## config.mk

```make
export PLATFORM = ihp-sg13g2
export DESIGN_NAME = buzzer_tone_gen
export DESIGN_NICKNAME = d
export VERILOG_FILES = /design/src/rtl/buzzer_tone_gen.sv
export SDC_FILE = /design/constraint.sdc
export NUM_CORES = 1
export LEC_CHECK = 0
export BUFFER_PORTS_ARGS = -buffer_cell sg13g2_buf_2
export CORE_MARGIN = 20
export CORE_UTILIZATION = 36
export CTS_CLUSTER_DIAMETER = 100
export DETAILED_ROUTE_END_ITERATION = 10
export GPL_ROUTABILITY_DRIVEN = 1
export HOLD_SLACK_MARGIN = 0.1
export PLACE_DENSITY = 0.51
export SETUP_SLACK_MARGIN = 0.5
export SLEW_MARGIN = 20
export SYNTH_ARGS = -nofsm -noshare
export SYNTH_HDL_FRONTEND = slang
export SYNTH_SLANG_ARGS = --single-unit
```

## constraint.sdc

```tcl
create_clock -name clk -period 2.99 [get_ports clk]
set_input_delay 0.7475 -clock clk [delete_from_list [all_inputs] [get_ports clk]]
set_output_delay 0.7475 -clock clk [all_outputs]
set_load 0.05 [all_outputs]
```

## src/rtl/buzzer_tone_gen.sv

```systemverilog
// Piezo square-wave generator: prescaler plus reloadable divider.
// Define BUZZER_TONE_SYNC_UPDATE_EN to defer pitch changes to wraps.
module buzzer_tone_gen #(
  parameter int PRESCALE  = 16,
  parameter int CNT_WIDTH = 14
) (
  input  logic        clk,
  input  logic        rst,
  input  logic        en,
  input  logic [15:0] origin,
  output logic        speaker,
  output logic        half_done,
  output logic        muted
);

  localparam int PW =
    (PRESCALE > 1) ? $clog2(PRESCALE) : 1;
  localparam logic [PW-1:0] PMAX =
    PW'(PRESCALE - 1);
  localparam logic [CNT_WIDTH-1:0] TOP = '1;
  localparam logic [15:0] MUTE_CODE = 16'(TOP);

  logic [PW-1:0]        presc;
  logic [PW-1:0]        presc_n;
  logic [CNT_WIDTH-1:0] cnt;
  logic [CNT_WIDTH-1:0] cnt_n;
  logic [CNT_WIDTH-1:0] div_cnt;
  logic [15:0]          org_eff;
  logic [15:0]          org_n;
  logic                 spk_n;
  logic                 hd_n;
  logic                 muted_n;
  logic                 div_spk;
  logic                 div_hd;
  logic                 tick;
  logic                 at_top;
  logic                 org_mute;

  function automatic logic is_mute(
    input logic [15:0] v
  );
    is_mute = (v[15:CNT_WIDTH] != '0) ||
              (v[CNT_WIDTH-1:0] == TOP);
  endfunction

  assign tick     = en & (presc == PMAX);
  assign at_top   = (cnt == TOP);
  assign org_mute = is_mute(org_eff);

  // One divider step, applied only on a tick
  always_comb begin
    div_cnt = cnt + 1'b1;
    div_spk = speaker;
    div_hd  = 1'b0;
    if (org_mute) begin
      div_cnt = TOP;
      div_spk = 1'b0;
    end else if (at_top) begin
      div_cnt = org_eff[CNT_WIDTH-1:0];
      div_spk = ~speaker;
      div_hd  = 1'b1;
    end
  end

`ifndef BUZZER_TONE_SYNC_UPDATE_EN
  logic new_mute;
  assign new_mute = is_mute(origin);
`endif

  always_comb begin
    presc_n = presc;
    cnt_n   = cnt;
    spk_n   = speaker;
    hd_n    = 1'b0;
    org_n   = org_eff;
    muted_n = org_mute | ~en;
    if (!en) begin
      presc_n = '0;
      cnt_n   = TOP;
      spk_n   = 1'b0;
      org_n   = origin;
    end else begin
      presc_n = tick ? '0 : presc + 1'b1;
`ifdef BUZZER_TONE_SYNC_UPDATE_EN
      if (tick) begin
        cnt_n = div_cnt;
        spk_n = div_spk;
        hd_n  = div_hd;
      end
      if ((tick & at_top) | org_mute)
        org_n = origin;
`else
      org_n = origin;
      if (origin != org_eff) begin
        // Leaving mute keeps cnt at TOP so the
        // next tick restarts the tone at once
        cnt_n = (new_mute | org_mute) ?
                TOP : origin[CNT_WIDTH-1:0];
        if (new_mute)
          spk_n = 1'b0;
      end else if (tick) begin
        cnt_n = div_cnt;
        spk_n = div_spk;
        hd_n  = div_hd;
      end
`endif
    end
  end

  always_ff @(posedge clk or posedge rst) begin
    if (rst) begin
      presc     <= '0;
      cnt       <= TOP;
      org_eff   <= MUTE_CODE;
      speaker   <= 1'b0;
      half_done <= 1'b0;
      muted     <= 1'b1;
    end else begin
      presc     <= presc_n;
      cnt       <= cnt_n;
      org_eff   <= org_n;
      speaker   <= spk_n;
      half_done <= hd_n;
      muted     <= muted_n;
    end
  end

endmodule

```

## Yosys cells after proc, flatten, opt, wreduce, memory -nomap -nowiden

Cells that the tools add are included.

- Flip-flop bits (word level): 37
- Logic and storage cells: 45
- Bits of input ports: 19
- Output and inout port bits: 3

- Add/sub/neg operators: 2
- Bitwise gates (word level): 5
- Reductions and logical operators: 5
- Eq/ne operators: 8
- Muxes and demuxes: 19

Operators by type and width:

| operator | count |
|---|---|
| $mux 14 | 6 |
| $eq 14x14->1 const B | 3 |
| $ne 16x16->1 | 1 |
| $add 14x1->14 const B | 1 |
| $mux 1 | 11 |
| $mux 4 | 2 |
| $add 4x1->4 const B | 1 |
| $eq 4x4->1 const B | 1 |
| $ne 4x1->1 const B | 1 |
| $reduce_bool 2->1 | 2 |
| $ne 3x1->1 const B | 1 |
| $ne 3x3->1 const B | 1 |
| $reduce_and 3->1 | 1 |
| $logic_or 1x1->1 | 2 |
| $not 1->1 | 2 |
| $or 1x1->1 | 2 |
| $and 1x1->1 | 1 |

## Depth between registers and ports, before layout

Gate-level depths: netlist of run 1.

- Depth after elaboration: 6
- Depth in mapped cells: 7
- Mapped depth without buffers: 6

## Worst setup path before layout of run 1

No wires, ideal clock.

- Kind: input-to-reg
- From: input port origin[8]
- To: register speaker
- Arrival: 1.598 ns
- Setup time: 0.122 ns
- Required time: 2.868 ns
- Slack: 1.269 ns
- Stages on the path: 7
- Path buffers: 1
- Cells stage by stage: xnor2_1 > nor4_1 > nand4_1 > buf_2 > mux2_1 > o21ai_1 > o21ai_1

- Cells in the longest elaborated chain, start to end: 4
- Elaborated cells on any way between the ends: 9
- Classes of those cells: eq/ne: 5; mux: 2; reduce/logical: 2

RTL lines:

| element | line | text |
|---|---|---|
| start: declaration | 10 | `input logic [15:0] origin,` |
| $eq 14x14->1 | 43 | `(v[CNT_WIDTH-1:0] == TOP);` |
| $logic_or 1x1->1 | 42 | `is_mute = (v[15:CNT_WIDTH] != '0) \|\|` |
| $ne 3x3->1 (no line) | -- |  |
| $reduce_and 3->1 (no line) | -- |  |
| end signal: assignment | 122 | `speaker <= spk_n;` |
| end: declaration | 11 | `output logic speaker,` |

Several ways; a longest one is shown, not always the timed one.
A chain may end at the register's enable or synchronous reset.

## Worst setup path in the final report of run 1

- From: input port origin[3]
- To: register cnt[3]

- Cells in the longest elaborated chain, start to end: 6
- Elaborated cells on any way between the ends: 8
- Classes of those cells: eq/ne: 3; mux: 3; bitwise: 1; reduce/logical: 1

RTL lines:

| element | line | text |
|---|---|---|
| $eq 14x14->1 | 43 |  |
| $logic_or 1x1->1 | 42 |  |
| $or 1x1->1 | 97 | `cnt_n = (new_mute \| org_mute) ?` |
| $mux 14 | 97 |  |
| $mux 14 | 94 | `if (origin != org_eff) begin` |
| $mux 14 | 77 | `if (!en) begin` |
| end signal: assignment | 120 | `cnt <= cnt_n;` |
| end: declaration | 25 | `logic [CNT_WIDTH-1:0] cnt;` |

Several ways; a longest one is shown, not always the timed one.

==> results of run 1 <==
[stage by stage]
step | setup slack, ns | hold WS, ns | power [W] | cell area [sq um] | utilization
floorplan | 1.27 | 0.294 | 0.000734 | 3670 | -
global placement | 0.829 | 0.324 | 0.000767 | 3920 | 0.413
detailed placement | 0.791 | 0.322 | 0.000766 | 3920 | 0.413
CTS | 1.03 | 0.336 | 0.000995 | 4070 | 0.429
global route | 0.882 | 0.352 | 0.00102 | 4070 | 0.429
finish | 1.01 | 0.333 | 0.000989 | 4070 | 0.429
[cells in the final DEF (no fill, tap or decap), drive strengths merged, types with 3 or more instances in the layout]
cell type / instances
nor2: 21
mux2: 4
or2: 3
nor3: 5
xnor2: 15
inv: 28
a21oi: 12
nand2: 15
xor2: 6
dfrbpq: 37
nor4: 15
o21ai: 27
a22oi: 3
buf: 44
nand3: 10
nand2b: 10
nand4: 9
[critical path: stages]
cell and delay (ns):
sg13g2_buf_2 0.07, sg13g2_xnor2_1 0.10, sg13g2_nor4_1 0.20, sg13g2_nand4_1 0.32, sg13g2_buf_1 0.22, sg13g2_nand3_1 0.09, sg13g2_buf_1 0.19, sg13g2_nand2b_1 0.13
sg13g2_o21ai_1 0.04
[cells by family after synthesis]
| family | synth area share |
|---|---|
| buffers and inverters | 0.0475 |
| AOI/OAI and AO/OA | 0.116 |
| and+or+nand+nor | 0.239 |
| xor gates and xnor gates | 0.0832 |
| DFF | 0.495 |
| muxes | 0.0198 |
[area by class of cell]
type	instances	share of cell area
Clock buffer	9	0.0321
Inverter	25	0.0335
Clock inverter	3	0.00402
Multi-Input combinational cell	165	0.413
Sequential cell	37	0.446
Timing Repair Buffer	35	0.0718
[sequential cells by signal, indices dropped and copies added, names as in the netlist]
register and cells:
cnt 14, half_done 1, org_eff 16, speaker 1
muted 1, presc 4
[metal layers]
metal | GRT usage | vias up | routed length (microns)
Metal1 | - | 912 | -
Metal2 | 0.135 | 817 | 3730
Metal3 | 0.0962 | 33 | 3670
Metal4 | 0 | 0 | 224
Metal5 | 0 | - | 0
[power by group through the flow]
stage | registers [W] | clock network (W) | logic, W
finish | 0.000688 | 0.000230 | 0.0000703
global route | 0.000689 | 0.000257 | 0.0000786
CTS | 0.000688 | 0.000236 | 0.0000710
detailed placement | 0.000696 | 0 | 0.0000705
global placement | 0.000696 | 0 | 0.0000717
floorplan | 0.000692 | 0 | 0.0000420
[worst max path at each step]
stage               endpoint  slack (ns)
floorplan            speaker        1.27
global placement      cnt[4]        0.83
detailed placement    cnt[6]        0.79
CTS                   cnt[6]        1.03
global route          cnt[6]        0.88
finish                cnt[3]        1.01
==> results.ini, run 1 <==
[status]
status = finished, final reports clean

[sta]
fanout_violations = 0
timing_worst_slew_pin_value_ns = 0.356
report.final.setup_viol = 0
report.final.slew_viol_count = 0
timing.clock.skew_ns = 0.00711
setup_repair_after_global_routing_missed_its_margin = false
achievable-frequency_mhz = 505
final.setup.tns_ns = 0
fin_crit_ns = 1.98
timing.final.crit_share = 0.662
timing.final.hold_violations = 0
worst_slew_margin_rel = 0.858

[critical_path]
worst_r2r_path_depth = 8
required_ns = 3.11
startpoint_type = primary input
timing.critical_path.from = origin[3]
critPathArrivalTime_ns = 2.10
r2r-end = cnt[3]
worst-r2r-setup-slack_ns = 1.39
rr_startpoint = org_eff[3]
critical_path.max_fanout = 8
worst-setup-path-type = in2reg
endpoint_kind = flip-flop

[route]
initialDrtViolationCount = 113
drt_pass1_iterations = 4
route.vias.total = 1762
antenna_violating_nets_post_route = 0
post_drt_via_cell_ratio = 6.43
drc = 0
routed_wire_length_per_instance_microns = 27.8
detail_route.wirelength_mm = 7.62

[die]
die-width_microns = 141
initial_core_util = 0.387
die_height_microns = 141
top_level_ports = 22
rows = 25
fp.coreArea_sq_um = 9480
die_area_sq_um = 19900
well_tap_count = 0

[clock_network]
post_cts_hold_buffer_count = 0
cts.path.max_buffers = 2
tritoncts_clock_tree = done
cts_resized = 0
clk_pin_slew_worst_paths_ns = 0.04
clkSinkCount = 37
cts-htree-levels = 3
cts_setup_buffers = 0
total_cts_buffers = 9
worst_skew_pair_later_pin_latency_ns = 0.23
cts-root-buf = sg13g2_buf_4

[power]
cell_internal_pwr_w = 0.000819
net-switching-power_w = 0.000170
clkPwrFrac = 0.233
seqPwrFrac = 0.696
power.leakage_nw = 352
power-per-cell-area_nw_per_um2 = 243
power.switching_fraction = 0.172
max-vdd-ir-drop_mv = 1.89
power.combinational.fraction = 0.071

[layout]
finalNonFillerCells = 274
design.final.nets = 292
drive_gt1_frac = 0.124
multi_input_comb_area_sq_um = 1680
fill_cells = 601
antenna-diode-count = 0
layout.area.seq_sq_um = 1810
layout-area-overhead-vs-synth_pct = 10.9

[global_route]
number_of_antenna_violations_at_the_first_check_in_global_routing = 0
grt_first_pass_wirelength_mm = 12.0
gr-total-overflow = 0
grt_pass1_vias = 1892
grt_use_total = 0.0566
largest_net_degree_at_the_start_of_global_routing = 9

[logic_synthesis]
synthMostInstantiatedCell = sg13g2_dfrbpq_1
postSynthAreaPerCell_sq_um = 15.8
syn-cell-area_sq_um = 3670
syn_nets = 251
ys.flop_type = sg13g2_dfrbpq_1
synth_commonest_cells = 37 x sg13g2_dfrbpq_1, 27 x sg13g2_o21ai_1, 25 x sg13g2_inv_1
synth_largest_area_cell = sg13g2_dfrbpq_1
ys_types = 28
synth_top_area_frac = 0.495
ys_ff_latch = 37
ys_warn_count = 1
synth_sequential_area_ratio = 0.495
postSynthCellCount = 232
synth.top_cells.by_area = sg13g2_dfrbpq_1 49%, sg13g2_o21ai_1 6.7%, sg13g2_xnor2_1 5.9%

[min_path]
worst_hold_path.endpoint = presc[0]
hold_class = reg2reg
worst_hold_path_depth = 1
hold_path.startpoint = presc[0]

[place]
placed_cells = 262
detailed_place_hpwl_mm = 6.04
gp_congestion = 0.510
io_buffer_count = 21

[job]
max_cap_viols = 0

Power figures use the tool's default switching activity.
==> run 2, diff against run 1 <==
--- a/config.mk
+++ b/config.mk
@@ -12,7 +12,7 @@
 export DETAILED_ROUTE_END_ITERATION = 10
 export GPL_ROUTABILITY_DRIVEN = 1
 export HOLD_SLACK_MARGIN = 0.1
-export PLACE_DENSITY = 0.51
+export PLACE_DENSITY = 0.53
 export SETUP_SLACK_MARGIN = 0.5
 export SLEW_MARGIN = 20
 export SYNTH_ARGS = -nofsm -noshare
==> constraint.sdc (replaced) <==
create_clock -name clk -period 1.8 [get_ports clk]
set_input_delay 0.45 -clock clk [delete_from_list [all_inputs] [get_ports clk]]
set_output_delay 0.45 -clock clk [all_outputs]
set_load 0.05 [all_outputs]
==> run 2 against run 1 <==
  * Non-clock buffer count up 18
  * Hold slack worse by 0.027 ns
  * Combinational power up 110%
  * Worst setup slack worse by 0.56 ns
  * Critical path depth unchanged
  * Total power up 69%
  * First-iteration DRC count down 24%
  * Sequential share of layout area down 4.1 points
  * Critical path type unchanged
  * Highest routed layer unchanged
==> results.ini, run 2 (same netlist as run 1, synthesis figures left out) <==
[route]
drt_pass1_iterations = 4
routed_wire_length_per_instance_microns = 27.2
detail_route.wirelength_mm = 7.94
post_drt_via_cell_ratio = 6.30
antenna_violating_nets_post_route = 0
route.vias.total = 1840
drc = 0
initialDrtViolationCount = 86

[global_route]
gr-total-overflow = 0
grt_pass1_vias = 1912
number_of_antenna_violations_at_the_first_check_in_global_routing = 0
largest_net_degree_at_the_start_of_global_routing = 9
grt_use_total = 0.0578
grt_first_pass_wirelength_mm = 12.4

[clock_network]
post_cts_hold_buffer_count = 0
tritoncts_clock_tree = done
clk_pin_slew_worst_paths_ns = 0.04
cts.path.max_buffers = 2
cts-htree-levels = 3
worst_skew_pair_later_pin_latency_ns = 0.23
cts-root-buf = sg13g2_buf_4
total_cts_buffers = 9
clkSinkCount = 37

[die]
fp.coreArea_sq_um = 9480
rows = 25
die_area_sq_um = 19900
die-width_microns = 141
die_height_microns = 141
initial_core_util = 0.387
well_tap_count = 0
top_level_ports = 22

[layout]
fin_area_sq_um = 4510
layout.cells.most_common_list = 32 x sg13g2_dfrbpq_1, 27 x sg13g2_inv_1, 27 x sg13g2_o21ai_1
largest_register_ffs = 16
register_with_the_most_flip_flops = org_eff
antenna-diode-count = 0
design.final.nets = 310
drive_gt1_frac = 0.216
registers_with_the_most_flip_flops = org_eff x16, cnt x14, presc x4
layout-area-overhead-vs-synth_pct = 22.9
layout_commonest_cell = sg13g2_dfrbpq_1

[place]
io_buffer_count = 21
placement.cell_area_sq_um = 3990
gp_congestion = 0.497
pre_cts_ws_ns = 0.0913
detailed_place_hpwl_mm = 6.22

[sta]
final_critical_path_setup_slack_ns = 0.445
report.final.setup_viol = 0
worst_slew_margin_rel = 0.890
fin_crit_ns = 1.35
timing.clock.skew_ns = 0.00543
timing.final.hold_violations = 0
timing.final.crit_share = 0.753
setup_repair_after_global_routing_missed_its_margin = true
report.final.slew_viol_count = 0
final.setup.tns_ns = 0
achievable-frequency_mhz = 738
fanout_violations = 0
timing_worst_slew_pin_value_ns = 0.276

[power]
power.leakage_nw = 333
max-vdd-ir-drop_mv = 4.38
power-per-cell-area_nw_per_um2 = 372

[status]
status = finished, final reports clean

[critical_path]
rr_startpoint = org_eff[9]
timing.critical_path.from = origin[9]
required_ns = 1.89
startpoint_type = primary input
critPathCapture = cnt[0]
worst-setup-path-type = in2reg
critPathArrivalTime_ns = 1.45
critical_path.max_fanout = 4
worst_r2r_path_depth = 8
endpoint_kind = flip-flop
r2r-end = cnt[0]
worst-r2r-setup-slack_ns = 0.48

[min_path]
hold_class = reg2reg

[job]
max_cap_viols = 0

## run 2: metal layers
layer / wire, microns / up-vias / GRT usage
Metal5: 0 / - / 0
Metal4: 166 / 0 / 0
Metal3: 3770 / 29 / 0.0973
Metal2: 4000 / 857 / 0.139
Metal1: - / 954 / -
## run 2: how the worst min path moves through the flow
| stage | to | slack (ns) | start | cells past startpoint |
|---|---|---|---|---|
| finish | speaker | 0.31 | speaker | 2 |
| global route | org_eff[14] | 0.29 | origin[14] | 1 |
| CTS | org_eff[14] | 0.30 | origin[14] | 1 |
| detailed placement | speaker | 0.30 | speaker | 2 |
| global placement | speaker | 0.30 | speaker | 2 |
| floorplan | presc[0] | 0.29 | presc[0] | 1 |
## run 2: final cells by class
type	count	area, sq um
repair buffers	53	611
fillers	573	4980
flip-flops and latches	37	1820
multi-input cells	165	1790
inverters	25	138
clock buffers	9	131
clock inverters	3	16.3
## run 2: critical path, stage by stage
cell and delay, ns:
sg13g2_buf_8 0.06, sg13g2_xnor2_1 0.11, sg13g2_nor4_2 0.17, sg13g2_nand4_1 0.14, sg13g2_buf_2 0.13, sg13g2_nor2_2 0.09, sg13g2_buf_2 0.11, sg13g2_nand2_2 0.08
sg13g2_o21ai_1 0.12
## run 2: what timing repair did
action / CTS / global route
endpoints found under the hold margin: 0 / 0
setup buffers: 8 / 3
cloned: 0 / 0
endpoints found under the setup margin: 16 / 16
gates resized for setup: 13 / 20
pin swaps: 9 / 12
## run 2: where the power goes
part	internal, W	switching [W]
clock	0.000188	0.000193
sequential	0.00113	0.0000185
combinational	0.0000690	0.0000790
total	0.00138	0.000291
## run 2: stage by stage
| step | std cells | hold WS [ns] | utilization | total power [W] |
|---|---|---|---|---|
| 6_report | 292 | 0.305 | 0.475 | 0.00167 |
| 5_1_grt | 292 | 0.287 | 0.475 | 0.00173 |
| 4_1_cts | 289 | 0.303 | 0.457 | 0.00167 |
| 3_5_place_dp | 269 | 0.297 | 0.421 | 0.00128 |
| 3_3_place_gp | 269 | 0.296 | 0.421 | 0.00128 |
| 2_1_floorplan | 232 | 0.294 | - | 0.00122 |
==> run 3, diff against run 2 <==
--- a/config.mk
+++ b/config.mk
@@ -5,6 +5,7 @@
 export SDC_FILE = /design/constraint.sdc
 export NUM_CORES = 1
 export LEC_CHECK = 0
+export ABC_AREA = 1
 export BUFFER_PORTS_ARGS = -buffer_cell sg13g2_buf_2
 export CORE_MARGIN = 20
 export CORE_UTILIZATION = 36
@@ -12,7 +13,7 @@
 export DETAILED_ROUTE_END_ITERATION = 10
 export GPL_ROUTABILITY_DRIVEN = 1
 export HOLD_SLACK_MARGIN = 0.1
-export PLACE_DENSITY = 0.53
+export PLACE_DENSITY = 0.5
 export SETUP_SLACK_MARGIN = 0.5
 export SLEW_MARGIN = 20
 export SYNTH_ARGS = -nofsm -noshare
==> constraint.sdc (replaced) <==
create_clock -name clk -period 1.39 [get_ports clk]
set_input_delay 0.3475 -clock clk [delete_from_list [all_inputs] [get_ports clk]]
set_output_delay 0.3475 -clock clk [all_outputs]
set_load 0.05 [all_outputs]
==> run 3 against run 2 <==
  * The run now ends with negative setup slack unresolved
  * Critical endpoint is now speaker
  * Hold slack got worse by 0.034 ns
  * First-iteration DRC count down 2.3%
  * Clock-buffer cell count is 4 higher
  * Sequential cell count stayed put
  * Highest routed layer is now Metal5
  * Sequential share of layout area is 6.8 points lower
  * Die area grew 8.6%
  * Synthesized cell count increased by 34%
  * Sequential power is 29% higher
  * Synthesized area increased by 12%
==> results.ini, run 3 <==
[logic_synthesis]
ys.flop_type = sg13g2_dfrbpq_1
synth_largest_area_cell = sg13g2_dfrbpq_1
synth_commonest_cells = 83 x sg13g2_nand2_1, 45 x sg13g2_inv_1, 37 x sg13g2_dfrbpq_1
syn_nets = 331
ys_types = 24
syn-cell-area_sq_um = 4110
ys_warn_count = 1
synth_top_area_frac = 0.441
synthMostInstantiatedCell = sg13g2_nand2_1
postSynthAreaPerCell_sq_um = 13.2
ys_ff_latch = 37
synth.top_cells.by_area = sg13g2_dfrbpq_1 44%, sg13g2_nand2_1 15%, sg13g2_nor2_1 6.4%
synth_sequential_area_ratio = 0.441
postSynthCellCount = 312

[status]
violations_in_the_final_reports = negative setup slack
status = complete, but fails checks

[die]
fp.coreArea_sq_um = 10900
rows = 27
die_height_microns = 147
well_tap_count = 0
die-width_microns = 147
die_area_sq_um = 21600
initial_core_util = 0.378
top_level_ports = 22

[route]
route.vias.total = 2334
detail_route.wirelength_mm = 9.21
initialDrtViolationCount = 84
routed_wire_length_per_instance_microns = 20.9
drt_pass1_iterations = 4
post_drt_via_cell_ratio = 5.30
drc = 0
antenna_violating_nets_post_route = 0

[sta]
report.final.slew_viol_count = 0
timing.final.crit_share = 1.06
final.setup.tns_ns = -0.784
achievable-frequency_mhz = 677
timing.final.hold_violations = 0
timing.clock.skew_ns = 0.00702
fanout_violations = 0
fin_crit_ns = 1.48
finalHoldWorstSlack_ns = 0.271
worst_slew_margin_rel = 0.904
report.final.setup_viol = 15
timing_worst_slew_pin_value_ns = 0.241
setup_repair_after_global_routing_missed_its_margin = true
final_critical_path_setup_slack_ns = -0.0870

[place]
detailed_place_hpwl_mm = 7.42
io_buffer_count = 21
placed_cells = 411
gp_congestion = 0.481

[layout]
multi_input_comb_area_sq_um = 2050
largest_register_ffs = 16
registers_with_the_most_flip_flops = org_eff x16, cnt x14, presc x4
layout_commonest_cell = sg13g2_buf_1
drive_gt1_frac = 0.198
finalNonFillerCells = 440
design.final.nets = 454
layout.cells.most_common_list = 85 x sg13g2_buf_1, 73 x sg13g2_nand2_1, 42 x sg13g2_inv_1
register_with_the_most_flip_flops = org_eff
layout-area-overhead-vs-synth_pct = 32.5
layout.area.seq_sq_um = 1830
antenna-diode-count = 0
fill_cells = 702

[clock_network]
worst_skew_pair_later_pin_latency_ns = 0.23
cts.path.max_buffers = 2
total_cts_buffers = 9
cts-htree-levels = 3
cts-root-buf = sg13g2_buf_4
clkSinkCount = 37
clk_pin_slew_worst_paths_ns = 0.05
tritoncts_clock_tree = done

[critical_path]
rr_startpoint = org_eff[2]
worst-r2r-setup-slack_ns = -0.09
critical_path.max_fanout = 3
critPathArrivalTime_ns = 1.58
critPathCapture = speaker
crit_chain = xor2_1, nand2_2, nor3_2, nand3_1, nor4_2, nand2_1, buf_1, nor2_1, a21oi_2, buf_1, o21ai_1
worst_r2r_path_depth = 11
worst-setup-path-type = reg2reg
startpoint_type = flip-flop
r2r-end = speaker
cp_slowest_stage_delay_ns = 0.21
required_ns = 1.49
cpMostUsedCell = sg13g2_buf_1
timing.critical_path.from = org_eff[2]
endpoint_kind = flip-flop
slowest_stage = sg13g2_dfrbpq_2

[global_route]
largest_net_degree_at_the_start_of_global_routing = 9
grt_pass1_vias = 2541
number_of_antenna_violations_at_the_first_check_in_global_routing = 0
gr-total-overflow = 0
grt_use_total = 0.0621
grt_first_pass_wirelength_mm = 15.2

[power]
total_power_w = 0.00229
power.leakage_nw = 359
max-vdd-ir-drop_mv = 3.81
power-per-cell-area_nw_per_um2 = 420

[min_path]
hold_class = reg2reg

[job]
max_cap_viols = 0

## run 3: kinds of logic (layout without fill, tap and decap cells)
kind of cell    Yosys count  count (layout)  share of synthesized area
simple gates            162             162                      0.317
buf+inv                  53             181                     0.0879
compound gates           45              45                      0.101
flops                    37              37                      0.441
xor+xnor                 15              15                     0.0530
## run 3: worst max-delay path: cells and delay by family (launching register included)
family / cells / cell delay [ns]
xor+xnor: 1 / 0.13
simple gates: 6 / 0.68
compound gates: 2 / 0.16
buf+inv: 2 / 0.17
flops: 1 / 0.21
## run 3: through the flow
| stage | utilization | setup slack (ns) | cell area (sq um) |
|---|---|---|---|
| 5_1_grt | 0.500 | -0.255 | 5440 |
| 3_3_place_gp | 0.451 | -0.395 | 4900 |
| 6_report | 0.500 | -0.0870 | 5440 |
| 3_5_place_dp | 0.451 | -0.412 | 4900 |
| 4_1_cts | 0.491 | -0.0963 | 5340 |
| 2_1_floorplan | - | -0.0967 | 4150 |
## run 3: worst min-delay path by stage
stage,depth (start not counted),from,to
after floorplan,1,presc[0],presc[0]
after global placement,1,presc[0],presc[0]
after detailed placement,1,presc[0],presc[0]
after CTS,1,presc[0],presc[0]
after global routing,2,origin[14],org_eff[14]
final,1,presc[0],presc[0]
## run 3: area by class of cell
class	count	share of cell area
Timing Repair Buffer	120	0.207
Inverter	45	0.0477
Sequential cell	37	0.336
Multi-Input combinational cell	222	0.377
Clock buffer	13	0.0293
Clock inverter	3	0.00300
## run 3: timing repair
action | in CTS | in global routing
hold buffers | 0 | 0
endpoints found under the setup margin | 20 | 21
setup buffers | 8 | 5
resized for setup | 32 | 15
pin swaps | 9 | 2
## run 3: layer usage
layer	track usage	wire length, microns
Metal2	0.147	4670
Metal5	0	27
Metal3	0.105	4280
Metal4	0.00150	232
## run 3: where the power goes
part | switching (W) | internal (W)
clock network | 0.000266 | 0.000276
registers | 0.0000168 | 0.00146
logic | 0.000146 | 0.000120
total | 0.000429 | 0.00186
